===== src/rtl/interrupt_controller_if.sv =====
// Handshake and configuration bundle between the interrupt controller and its
// CPU/bus side. The controller uses the slave modport.
interface interrupt_controller_if #(
   parameter int INTERRUPT_WIDTH = 4,
   parameter int N_SOURCES       = 15
);
   logic [N_SOURCES-1:0]       irq_in;
   logic                       processing_interrupt;
   logic                       restore_state;
   logic [INTERRUPT_WIDTH-1:0] interrupt;
   logic                       cfg_we;
   logic [1:0]                 cfg_addr;
   logic [N_SOURCES-1:0]       cfg_wdata;
   logic [N_SOURCES-1:0]       cfg_rdata;
   logic [INTERRUPT_WIDTH-1:0] in_service;

   modport master (
      output irq_in, processing_interrupt, restore_state, cfg_we, cfg_addr, cfg_wdata,
      input  interrupt, cfg_rdata, in_service
   );

   modport slave (
      input  irq_in, processing_interrupt, restore_state, cfg_we, cfg_addr, cfg_wdata,
      output interrupt, cfg_rdata, in_service
   );
endinterface


===== src/rtl/interrupt_controller.sv =====
// Edge-triggered, maskable interrupt source for the CPU control FSM: latches
// pending requests and holds the committed ID stable until the handler returns.
module interrupt_controller #(
   parameter int INTERRUPT_WIDTH = 4,
   parameter int N_SOURCES       = 15
) (
   input logic                   clk,
   input logic                   rst,
   interrupt_controller_if.slave bus
);

   typedef enum logic [1:0] {
      IDLE    = 2'd0,
      REQUEST = 2'd1,
      ACTIVE  = 2'd2
   } state_t;

   logic [N_SOURCES-1:0]       irq_meta_p0;
   logic [N_SOURCES-1:0]       irq_sync_p1;
   logic [N_SOURCES-1:0]       irq_prev_p2;
   logic [N_SOURCES-1:0]       irq_rise;
   logic [N_SOURCES-1:0]       mask;
   logic [N_SOURCES-1:0]       pending;
   logic [N_SOURCES-1:0]       enabled;
   logic [N_SOURCES-1:0]       sw_set;
   logic [N_SOURCES-1:0]       sw_clr;
   logic [N_SOURCES-1:0]       ack_clr;
   logic [N_SOURCES-1:0]       status;
   logic [INTERRUPT_WIDTH-1:0] win_id;
   logic [INTERRUPT_WIDTH-1:0] in_service;
   logic                       proc_prev;
   logic                       ack;
   state_t                     state;
   state_t                     state_nxt;

   // Stage p0/p1: two-flop synchroniser; stage p2: previous value for edge detect
   always_ff @(posedge clk or posedge rst) begin
      if (rst) begin
         irq_meta_p0 <= '0;
         irq_sync_p1 <= '0;
         irq_prev_p2 <= '0;
      end else begin
         irq_meta_p0 <= bus.irq_in;
         irq_sync_p1 <= irq_meta_p0;
         irq_prev_p2 <= irq_sync_p1;
      end
   end

   assign irq_rise = irq_sync_p1 & ~irq_prev_p2;
   assign sw_set   = (bus.cfg_we && bus.cfg_addr == 2'd2) ? bus.cfg_wdata : '0;
   assign sw_clr   = (bus.cfg_we && bus.cfg_addr == 2'd1) ? bus.cfg_wdata : '0;
   assign ack      = (state == REQUEST) && bus.processing_interrupt && !proc_prev;
   assign enabled  = pending & mask;

   always_comb begin
      win_id  = '0;
      ack_clr = '0;
      for (int i = N_SOURCES - 1; i >= 0; i--) begin
         if (enabled[i]) win_id = INTERRUPT_WIDTH'(i + 1);
         ack_clr[i] = ack && (in_service == INTERRUPT_WIDTH'(i + 1));
      end
   end

   // Sets are OR-ed in after clears so a same-cycle set always survives
   always_ff @(posedge clk or posedge rst) begin
      if (rst) begin
         mask      <= '0;
         pending   <= '0;
         proc_prev <= 1'b0;
      end else begin
         if (bus.cfg_we && bus.cfg_addr == 2'd0) mask <= bus.cfg_wdata;
         pending   <= (pending & ~(sw_clr | ack_clr)) | irq_rise | sw_set;
         proc_prev <= bus.processing_interrupt;
      end
   end

   always_ff @(posedge clk or posedge rst) begin
      if (rst) state <= IDLE;
      else     state <= state_nxt;
   end

   always_comb begin
      state_nxt = state;
      case (state)
         IDLE:    if (|enabled) state_nxt = REQUEST;
         REQUEST: if (ack) state_nxt = ACTIVE;
         ACTIVE:  if (bus.restore_state) state_nxt = IDLE;
         default: state_nxt = IDLE;
      endcase
   end

   // The ID is captured once on leaving IDLE and frozen until the handler returns
   always_ff @(posedge clk or posedge rst) begin
      if (rst) begin
         in_service <= '0;
      end else if (state == IDLE && |enabled) begin
         in_service <= win_id;
      end else if (state == ACTIVE && bus.restore_state) begin
         in_service <= '0;
      end
   end

   always_comb begin
      status = '0;
      status[INTERRUPT_WIDTH+1:0] = {in_service, state};
      bus.interrupt  = (state == IDLE) ? '0 : in_service;
      bus.in_service = in_service;
      case (bus.cfg_addr)
         2'd0:    bus.cfg_rdata = mask;
         2'd1:    bus.cfg_rdata = pending;
         2'd3:    bus.cfg_rdata = status;
         default: bus.cfg_rdata = '0;
      endcase
   end

endmodule


===== src/flat_wrapper.sv =====
// flat-port wrapper written by rule: the top's interface ports become plain ports
module interrupt_controller_flat 
#(
   parameter int INTERRUPT_WIDTH = 4,
   parameter int N_SOURCES       = 15
)
  (clk, rst, bus_irq_in, bus_processing_interrupt, bus_restore_state, bus_cfg_we, bus_cfg_addr, bus_cfg_wdata, bus_interrupt, bus_cfg_rdata, bus_in_service);
  interrupt_controller_if #(.INTERRUPT_WIDTH(INTERRUPT_WIDTH), .N_SOURCES(N_SOURCES)) bus_i ();
  input logic clk;
  input logic rst;
  input wire logic [$bits(bus_i.irq_in)-1:0] bus_irq_in;
  input wire logic [$bits(bus_i.processing_interrupt)-1:0] bus_processing_interrupt;
  input wire logic [$bits(bus_i.restore_state)-1:0] bus_restore_state;
  input wire logic [$bits(bus_i.cfg_we)-1:0] bus_cfg_we;
  input wire logic [$bits(bus_i.cfg_addr)-1:0] bus_cfg_addr;
  input wire logic [$bits(bus_i.cfg_wdata)-1:0] bus_cfg_wdata;
  output wire logic [$bits(bus_i.interrupt)-1:0] bus_interrupt;
  output wire logic [$bits(bus_i.cfg_rdata)-1:0] bus_cfg_rdata;
  output wire logic [$bits(bus_i.in_service)-1:0] bus_in_service;
  assign bus_i.irq_in = bus_irq_in;
  assign bus_i.processing_interrupt = bus_processing_interrupt;
  assign bus_i.restore_state = bus_restore_state;
  assign bus_i.cfg_we = bus_cfg_we;
  assign bus_i.cfg_addr = bus_cfg_addr;
  assign bus_i.cfg_wdata = bus_cfg_wdata;
  assign bus_interrupt = bus_i.interrupt;
  assign bus_cfg_rdata = bus_i.cfg_rdata;
  assign bus_in_service = bus_i.in_service;
  interrupt_controller #(.INTERRUPT_WIDTH(INTERRUPT_WIDTH), .N_SOURCES(N_SOURCES)) u_core (.clk(clk), .rst(rst), .bus(bus_i));
endmodule

===== config.mk =====
export PLATFORM = ihp-sg13g2
export DESIGN_NAME = interrupt_controller_flat
export DESIGN_NICKNAME = d
export VERILOG_FILES = /design/src/rtl/interrupt_controller_if.sv /design/src/rtl/interrupt_controller.sv /design/src/flat_wrapper.sv
export SDC_FILE = /design/constraint.sdc
export NUM_CORES = 1
export LEC_CHECK = 0
export BUFFER_PORTS_ARGS = -buffer_cell sg13g2_buf_1
export CORE_UTILIZATION = 56
export DETAILED_ROUTE_END_ITERATION = 7
export HOLD_SLACK_MARGIN = 0.12
export PLACE_DENSITY = 0.81
export REMOVE_ABC_BUFFERS = 1
export SYNTH_ARGS = -nofsm -noshare
export SYNTH_HDL_FRONTEND = slang
export SYNTH_SLANG_ARGS = --single-unit

===== constraint.sdc =====
create_clock -name clk -period 2.25 [get_ports clk]
set_input_delay 0.1125 -clock clk [delete_from_list [all_inputs] [get_ports clk]]
set_output_delay 0.1125 -clock clk [all_outputs]
set_load 0.01 [all_outputs]

==> flow_summary.yaml, run 1 <==
run_status:
  status: "complete, but fails checks"
  violations: "fanout limit"
power:
  p_int_mw: 2.939
  p_comb_share_pct: 14.8
  pwr-share-seq_pct: 60.2
  powerDensity_nw_per_um2: 477.7
  vdd_drop_max_v: 0.006875
  p_leak_nw: 245.4
  switching_share_pct: 21.26
  switching_power_mw: 0.7934
  power_frac_clock_pct: 25.0
setup_path:
  crit_path_max_fanout: 5
  crit_type: "primary input to flip-flop"
  cp.required_ns: 2.47
  r2r_slack_ns: 1.04
  worstRegToRegCells: 4
  cp.arrival_ns: 1.47
  end_kind: "flip-flop"
  start_kind: "primary input"
  reg2reg_from: "u_core.state[0]"
  timing.rr.end: "u_core.pending[13]"
sta:
  min_period_over_period_pct: 55.49
  hold_viol: 0
  fin_tns_setup_ns: 0
  fanout_violations: 1
  slew_viol_final: 0
  worst_slew_pin_slew_ns: 0.3149
  slew_headroom_pct: 87.44
  grt_setup_unrepaired: "no"
  period_minus_slack_ns: 1.249
  hold_ws_ns: 0.1919
  setup_viol: 0
  finClkSkew_ns: 0.002225
  max_freq_ghz: 0.8009
finish:
  antennaDiodeCount: 0
  instances_no_fill: 452
  regArea_um2: 4017
  drive_gt1_share_pct: 5.310
  syn_to_final_growth_pct: 23.63
  nets: 477
  layout_commonest_cell: "dfrbpq_1"
  final_cell_mix: "82 x dfrbpq_1, 80 x buf_1, 57 x inv_1"
  n_fill_cell: 454
  multi_input_area_um2: 1965
worst_hold_path:
  worstHoldPathType: "flip-flop to flip-flop"
  hold-path-endpoint: "u_core.irq_sync_p1[1]"
  hold_depth: 0
  min-delay-start: "u_core.irq_meta_p0[1]"
drt:
  wl_metal3_um: 4926
  vias: 2727
  metal2Wirelength_um: 6505
  drt-pass1-iter-count: 4
  wl_per_cell_um: 26.30
  drt-total-wl_um: 11890
  highest_layer: "Metal4"
  drtAntennaViolNets: 0
  drc: 0
  viasPerCell: 6.033
  first_iter_violations: 196
  wl_metal4_um: 456
global_route:
  grt_max_degree: 17
  grt_pass1_wl_um: 19120
  grt_overflow: 0
  antenna_found_initial: 0
  track_usage_pct: 8.631
  grt_pass1_vias: 2860
cts:
  cts_root_buffer: "buf_4"
  ctsHoldBuffers: 33
  postCtsSetupBuffers: 0
  clk_path_buf_depth: 2
  cts_inserted_buffers: 17
  cts_resized: 0
  clock_sinks: 82
  cts_max_level: 4
  clk_pin_slew_ns: 0.04
  cts_tree: "built"
  insertion_delay_ns: 0.33
die:
  nWellTaps: 0
  coreArea_um2: 10780
  die_h_um: 141.2
  fp-row-count: 27
  die_w_um: 141.2
  die-area_um2: 19950
  ioPinCount: 60
  start_util_pct: 58.64
yosys:
  ys_ff_latch: 82
  avgSynthCellArea_um2: 19.81
  yosysSeqAreaShare_pct: 63.58
  ys_warn_count: 1
  postSynthCellCount: 319
  syn-cell-area_um2: 6320
  synthDistinctLibCells: 25
place:
  numPortBuffers: 59
  dp_cells: 388
  dp_hpwl_um: 8843
  gp_congestion: 0.4843
job:
  drv_cap: 0
-- worst max-delay path by stage --
stage	startpoint	end	slack, ns	depth (start not counted)
3_3_place_gp	bus_processing_interrupt	u_core.pending[8]	1.11	6
4_1_cts	bus_processing_interrupt	u_core.pending[4]	1.06	7
2_1_floorplan	rst	u_core.bus.in_service[0]	0.51	1
6_report	bus_processing_interrupt	u_core.pending[13]	1.00	7
3_5_place_dp	bus_cfg_addr[0]	u_core.mask[5]	1.03	5
5_1_grt	bus_processing_interrupt	u_core.pending[14]	0.91	7
-- per-layer routing --
metal   track usage, %  vias up
Metal5               0        -
Metal4          0.1399        0
Metal3           12.60       77
Metal2           23.04     1224
Metal1               -     1426
-- power groups by stage --
stage	Combinational (mW)	Sequential, mW	Clock, mW
after detailed placement	0.514	2.26	0
after floorplan	0.336	2.23	0
final	0.554	2.25	0.932
after global routing	0.610	2.26	1.01
after CTS	0.553	2.24	0.946
after global placement	0.499	2.25	0
-- sequential cells by signal, indices dropped and copies added, names as in the netlist --
register / flops
u_core.irq_meta_p0: 15
u_core.irq_prev_p2: 15
u_core.irq_sync_p1: 15
u_core.mask: 15
u_core.pending: 15
u_core.bus.in_service: 4
u_core.state: 2
u_core.proc_prev: 1
-- cells by family after synthesis --
logic type             Yosys count  share of synthesized area [%]
buffers and inverters           55                          5.341
multiplexers                    17                          4.882
AND/OR/NAND/NOR                 91                          13.12
AO/OA/AOI/OAI                   74                          13.08
flip-flops                      82                          63.58
-- area by class of cell --
cell class,instances,area share (%)
inverter,43,2.996
clock buffer,17,5.016
clock inverter,14,0.9754
sequential,82,51.42
multi-input combinational,182,25.15
timing repair buffer,114,14.44
-- stage by stage --
stage	total power [mW]	setup WS (ns)	cell area (µm²)	util, %
global route	3.883	0.9078	7813	72.49
global placement	2.752	1.108	6806	63.15
CTS	3.741	1.061	7813	72.49
detailed placement	2.773	1.032	6806	63.15
floorplan	2.571	0.5083	6216	-
finish	3.732	1.001	7813	72.49
-- Yosys cell counts --
master	count	area (µm²)
nand2_1	27	196.0
buf_2	5	45.36
and2_1	9	81.65
nand3b_1	3	38.10
a21o_1	1	12.70
nand2b_1	28	254.0
a21oi_1	14	127.0
nor3_1	1	9.072
nor2_1	5	36.29
o21ai_1	9	81.65
buf_1	6	43.55
nor2b_1	5	45.36
dfrbpq_1	82	4017
inv_1	43	234.1
a221oi_1	16	232.2
a21oi_2	1	14.52
nand3_1	3	27.22
nand4_1	2	21.77
a22oi_1	33	358.0
nor2b_2	1	12.70
and4_1	2	29.03
nor3_2	4	65.32
mux2_1	17	308.4
and3_1	1	12.70
buf_4	1	14.52
-- worst max-delay path, cell delays in order --
cell           delay [ns]
dlygate4sd3_1        0.34
buf_1                0.08
nor2b_2              0.11
nand3b_1             0.27
nor3_2               0.27
a221oi_1             0.17
nand2b_1             0.11
Power figures use the tool's default switching activity.
==> run 2, diff against run 1 <==
- clock period: 2.25 -> 1.2 ns (I/O delays scaled with it)
==> run 2 against run 1 <==
  * Via count is 3.4% higher
  * First-iteration DRC count increased by 68%
  * Wire length is 4.8% higher
  * Non-clock buffer count rose by 8
  * Critical endpoint is now bus_cfg_rdata[4]
  * The flow still finishes with violations (fanout limit)
  * Cell count up 1.8%
  * Register-to-register slack lost 0.90 ns
==> flow_summary.yaml, run 2 (synthesis results as in run 1) <==
drt:
  drc: 0
  wl_metal3_um: 5174
  first_iter_violations: 329
  wl_per_cell_um: 27.09
  drtAntennaViolNets: 0
  drt-pass1-iter-count: 5
  vias: 2819
  viasPerCell: 6.128
  metal2Wirelength_um: 6512
  wl_metal4_um: 763
  drt-total-wl_um: 12460
setup_path:
  r2r_slack_ns: 0.14
  crit_path_end: "bus_cfg_rdata[4]"
  crit_path_cell_trace: "buf_1 > nand2_1 > o21ai_1 > a22oi_1 > inv_1 > buf_1"
  cp.required_ns: 1.14
  reg2reg_from: "u_core.state[0]"
  worstRegToRegCells: 5
  slowest_stage: "dfrbpq_1"
  path_delay_family: "buffers and inverters"
  path_common_cell: "buf_1"
  cp.arrival_ns: 1.03
  slowest_delay_ns: 0.18
  cp.depth: 6
  cp-startpoint: "u_core.bus.in_service[2]"
  crit_path_max_fanout: 5
  crit_type: "flip-flop to primary output"
  timing.rr.end: "u_core.pending[14]"
  critical_path_buf_inv_count: 3
  start_kind: "flip-flop"
  end_kind: "primary output"
global_route:
  grt_pass1_wl_um: 19920
  grt_max_degree: 17
  track_usage_pct: 9.073
  grt_pass1_vias: 2920
  grt_overflow: 0
  antenna_found_initial: 0
place:
  gp_congestion: 0.4965
  dp_hpwl_um: 9138
  numPortBuffers: 59
  post_dp_cell_area_um2: 6918
sta:
  max_freq_ghz: 0.9150
  hold_ws_ns: 0.1324
  slew_viol_final: 0
  slew_headroom_pct: 86.33
  setup_viol: 0
  hold_viol: 0
  grt_setup_unrepaired: "no"
  min_period_over_period_pct: 91.07
  fanout_violations: 1
  finClkSkew_ns: 0.006952
  worst_slew_pin_slew_ns: 0.3428
  period_minus_slack_ns: 1.093
cts:
  clk_path_buf_depth: 2
  cts_inserted_buffers: 17
  cts_root_buffer: "buf_4"
  cts_resized: 0
  cts_max_level: 4
  clk_pin_slew_ns: 0.04
  cts_tree: "built"
  insertion_delay_ns: 0.34
  clock_sinks: 82
run_status:
  violations: "fanout limit"
  status: "complete, but fails checks"
die:
  start_util_pct: 58.64
  fp-row-count: 27
  coreArea_um2: 10780
  nWellTaps: 0
  ioPinCount: 60
  die_h_um: 141.2
  die-area_um2: 19950
  die_w_um: 141.2
power:
  power_frac_clock_pct: 25.0
  switching_power_mw: 1.526
  vdd_drop_max_v: 0.01597
  p_comb_share_pct: 15.4
  powerDensity_nw_per_um2: 890.3
  p_leak_nw: 237.3
  switching_share_pct: 21.63
  p_int_mw: 5.530
  pwr-share-seq_pct: 59.6
finish:
  drive_gt1_share_pct: 6.522
  nets: 485
  syn_to_final_growth_pct: 25.41
  antennaDiodeCount: 0
  fin_util_pct: 73.54
  final_cell_mix: "82 x buf_1, 82 x dfrbpq_1, 57 x inv_1"
  design_area_um2: 7925
worst_hold_path:
  min-delay-start: "bus_cfg_addr[1]"
  worstHoldPathType: "primary input to flip-flop"
job:
  drv_cap: 0
[run 2: cell count changes in the layout (fill, tap and decap cells not counted)]
cell   change
buf_8      +3
buf_2      +3
buf_1      +2
[run 2: layer usage]
layer / part of all wire [%] / track usage (%)
Metal2: 52 / 23.79
Metal3: 42 / 13.08
Metal4: 6.1 / 0.7929
Metal5: 0.080 / 0
[run 2: worst min path at each step]
stage                        endpoint  cells past startpoint
4_1_cts               u_core.mask[12]                      4
6_report              u_core.mask[12]                      4
3_5_place_dp   u_core.irq_meta_p0[11]                      1
2_1_floorplan   u_core.irq_meta_p0[0]                      0
5_1_grt               u_core.mask[12]                      4
3_3_place_gp   u_core.irq_meta_p0[13]                      1
[run 2: tightest hold or removal path: stages]
cell,delay (ns)
buf_1,0.09
inv_1,0.05
and2_1,0.10
mux2_1,0.11
[run 2: final cells by class]
| cell class | instances | area (µm²) |
|---|---|---|
| Clock inverter | 14 | 76.20 |
| Inverter | 43 | 234.1 |
| Sequential cell | 82 | 4017 |
| Multi-Input combinational cell | 182 | 1965 |
| Clock buffer | 17 | 391.9 |
| Timing Repair Buffer | 122 | 1241 |
| Fill cell | 460 | 2852 |
[run 2: timing repair]
| item | CTS | global route |
|---|---|---|
| hold endpoints to repair | 52 | 0 |
| setup buffers | 0 | 0 |
| hold buffers | 33 | 0 |
[run 2: stage by stage]
step                      setup slack, ns  total power [mW]  std cells  setup TNS, ns
after floorplan                   -0.4892             4.820        307         -40.11
after global placement             0.1809             5.198        394              0
after detailed placement           0.1431             5.240        396              0
after CTS                         0.09146             7.059        460              0
after global routing              0.02664             7.340        460              0
final                              0.1071             7.056        460              0
[run 2: power by group through the flow]
stage | Combinational, mW | Sequential, mW | Clock (mW)
3_3_place_gp | 0.987 | 4.21 | 0
2_1_floorplan | 0.631 | 4.19 | 0
5_1_grt | 1.19 | 4.24 | 1.91
3_5_place_dp | 1.01 | 4.23 | 0
6_report | 1.09 | 4.20 | 1.77
4_1_cts | 1.08 | 4.20 | 1.78
==> run 3, diff against run 2 <==
- CORE_UTILIZATION: 56 -> 55
- CTS_BUF_LIST: default -> sg13g2_buf_8
- PLACE_DENSITY: 0.81 -> 0.8
==> run 3 against run 2 <==
  * The run still ends with fanout limit unresolved
  * Critical path type is now primary input to flip-flop
  * Largest cell class unchanged
  * First-iteration DRC count down 24%
  * Setup slack worse by 0.052 ns
  * Largest power group unchanged
  * Cell area down 0.34%
  * Critical endpoint is now u_core.pending[7]
  * Sequential share of layout area up 0.17 points
==> flow_summary.yaml, run 3 (synthesis results as in run 1) <==
setup_path:
  crit_path_max_fanout: 5
  start_kind: "primary input"
  timing.rr.end: "u_core.bus.in_service[1]"
  cp.required_ns: 1.31
  crit_path_cell_trace: "dlygate4sd3_1 > buf_1 > nor2b_2 > nand3b_1 > buf_2 > nor3_2 > a221oi_1 > nand2b_1"
  cp.arrival_ns: 1.25
  crit_path_end: "u_core.pending[7]"
  crit_type: "primary input to flip-flop"
  end_kind: "flip-flop"
  r2r_slack_ns: 0.14
  slowest_stage: "dlygate4sd3_1"
  worstRegToRegCells: 5
  reg2reg_from: "u_core.mask[5]"
  slowest_delay_ns: 0.34
  cp-startpoint: "bus_processing_interrupt"
drt:
  drc: 0
  first_iter_violations: 251
  viasPerCell: 6.151
  drtAntennaViolNets: 0
  vias: 2805
  drt-pass1-iter-count: 4
  wl_per_cell_um: 26.60
  drt-total-wl_um: 12130
sta:
  fanout_violations: 1
  worst_slew_pin_slew_ns: 0.3116
  grt_setup_unrepaired: "no"
  fin_tns_setup_ns: 0
  setup_viol: 0
  slew_headroom_pct: 87.57
  min_period_over_period_pct: 95.40
  slew_viol_final: 0
  period_minus_slack_ns: 1.145
  hold_viol: 0
  max_freq_ghz: 0.8735
  finClkSkew_ns: 0.003443
finish:
  nets: 481
  drive_gt1_share_pct: 7.895
  syn_to_final_growth_pct: 24.98
  fin_util_pct: 72.62
  antennaDiodeCount: 0
  final_cell_mix: "82 x dfrbpq_1, 73 x buf_1, 57 x inv_1"
  layout_commonest_cell: "dfrbpq_1"
cts:
  insertion_delay_ns: 0.23
  cts_inserted_buffers: 17
  clk_path_buf_depth: 2
  cts_tree: "built"
  cts_max_level: 4
  clock_sinks: 82
  clk_pin_slew_ns: 0.03
  cts_root_buffer: "buf_8"
global_route:
  track_usage_pct: 8.675
  grt_max_degree: 17
  grt_pass1_vias: 2861
  grt_overflow: 0
  grt_pass1_wl_um: 19090
  antenna_found_initial: 0
die:
  start_util_pct: 58.11
  fp-row-count: 27
  die_w_um: 142.2
  coreArea_um2: 10880
  die_h_um: 142.2
  die-area_um2: 20220
  ioPinCount: 60
  nWellTaps: 0
run_status:
  status: "complete, but fails checks"
  violations: "fanout limit"
place:
  numPortBuffers: 59
  gp_congestion: 0.4841
  dp_hpwl_um: 8816
power:
  powerDensity_nw_per_um2: 895.2
  p_leak_nw: 246.9
  vdd_drop_max_v: 0.01420
worst_hold_path:
  worstHoldPathType: "primary input to async pin"
job:
  drv_cap: 0
[run 3: changes by cell type in the layout (fill, tap and decap cells not counted)]
cell           before  now
dlygate4sd3_1      33   32
buf_2               4   10
buf_1              82   73
[run 3: critical path, delay by kind of cell]
kind / cells / cell delay [ns]
AO/OA/AOI/OAI: 1 / 0.14
AND/OR/NAND/NOR: 4 / 0.51
buffers and inverters: 3 / 0.54
[run 3: timing repair]
item                       CTS  global route
setup buffers                0             0
hold buffers                32             0
setup endpoints to repair    0             4
resized for setup            0             1
hold endpoints to repair    47             0
[run 3: final cells by class]
cell class                 count  area, µm²
clock buffer                  17      401.0
timing repair buffer         118       1205
sequential                    82       4017
inverter                      43      234.1
multi-input combinational    182       1965
fill                         468       2977
clock inverter                14      76.20
[run 3: through the flow]
stage | setup slack [ns] | instances | hold slack (ns) | cell area (µm²) | power, mW
3_3_place_gp | 0.1736 | 393 | 0.1434 | 6897 | 5.199
3_5_place_dp | 0.1767 | 393 | 0.1438 | 6897 | 5.232
2_1_floorplan | -0.4892 | 307 | 0.09223 | 6216 | 4.820
6_report | 0.05522 | 456 | 0.1529 | 7898 | 7.070
5_1_grt | 0.005877 | 456 | 0.1604 | 7898 | 7.346
4_1_cts | 0.07330 | 456 | 0.1444 | 7896 | 7.071
[run 3: worst min-delay path by stage]
| stage | end | slack [ns] | cells past startpoint |
|---|---|---|---|
| 6_report | u_core.mask[8] | 0.15 | 2 |
| 3_3_place_gp | u_core.irq_meta_p0[3] | 0.14 | 1 |
| 5_1_grt | u_core.mask[8] | 0.16 | 2 |
| 4_1_cts | u_core.irq_prev_p2[7] | 0.14 | 2 |
| 3_5_place_dp | u_core.irq_meta_p0[4] | 0.14 | 1 |
| 2_1_floorplan | u_core.irq_meta_p0[0] | 0.09 | 0 |
[run 3: power breakdown]
part           internal, mW  total (mW)  switching, mW
combinational         0.500        1.08          0.583
clock                  1.07        1.78          0.715
sequential             3.99        4.21          0.214
[run 3: metal layers]
layer	GRT usage [%]	wire length [µm]
Metal5	0	0
Metal4	0.3217	558
Metal3	13.09	5324
Metal2	22.38	6247
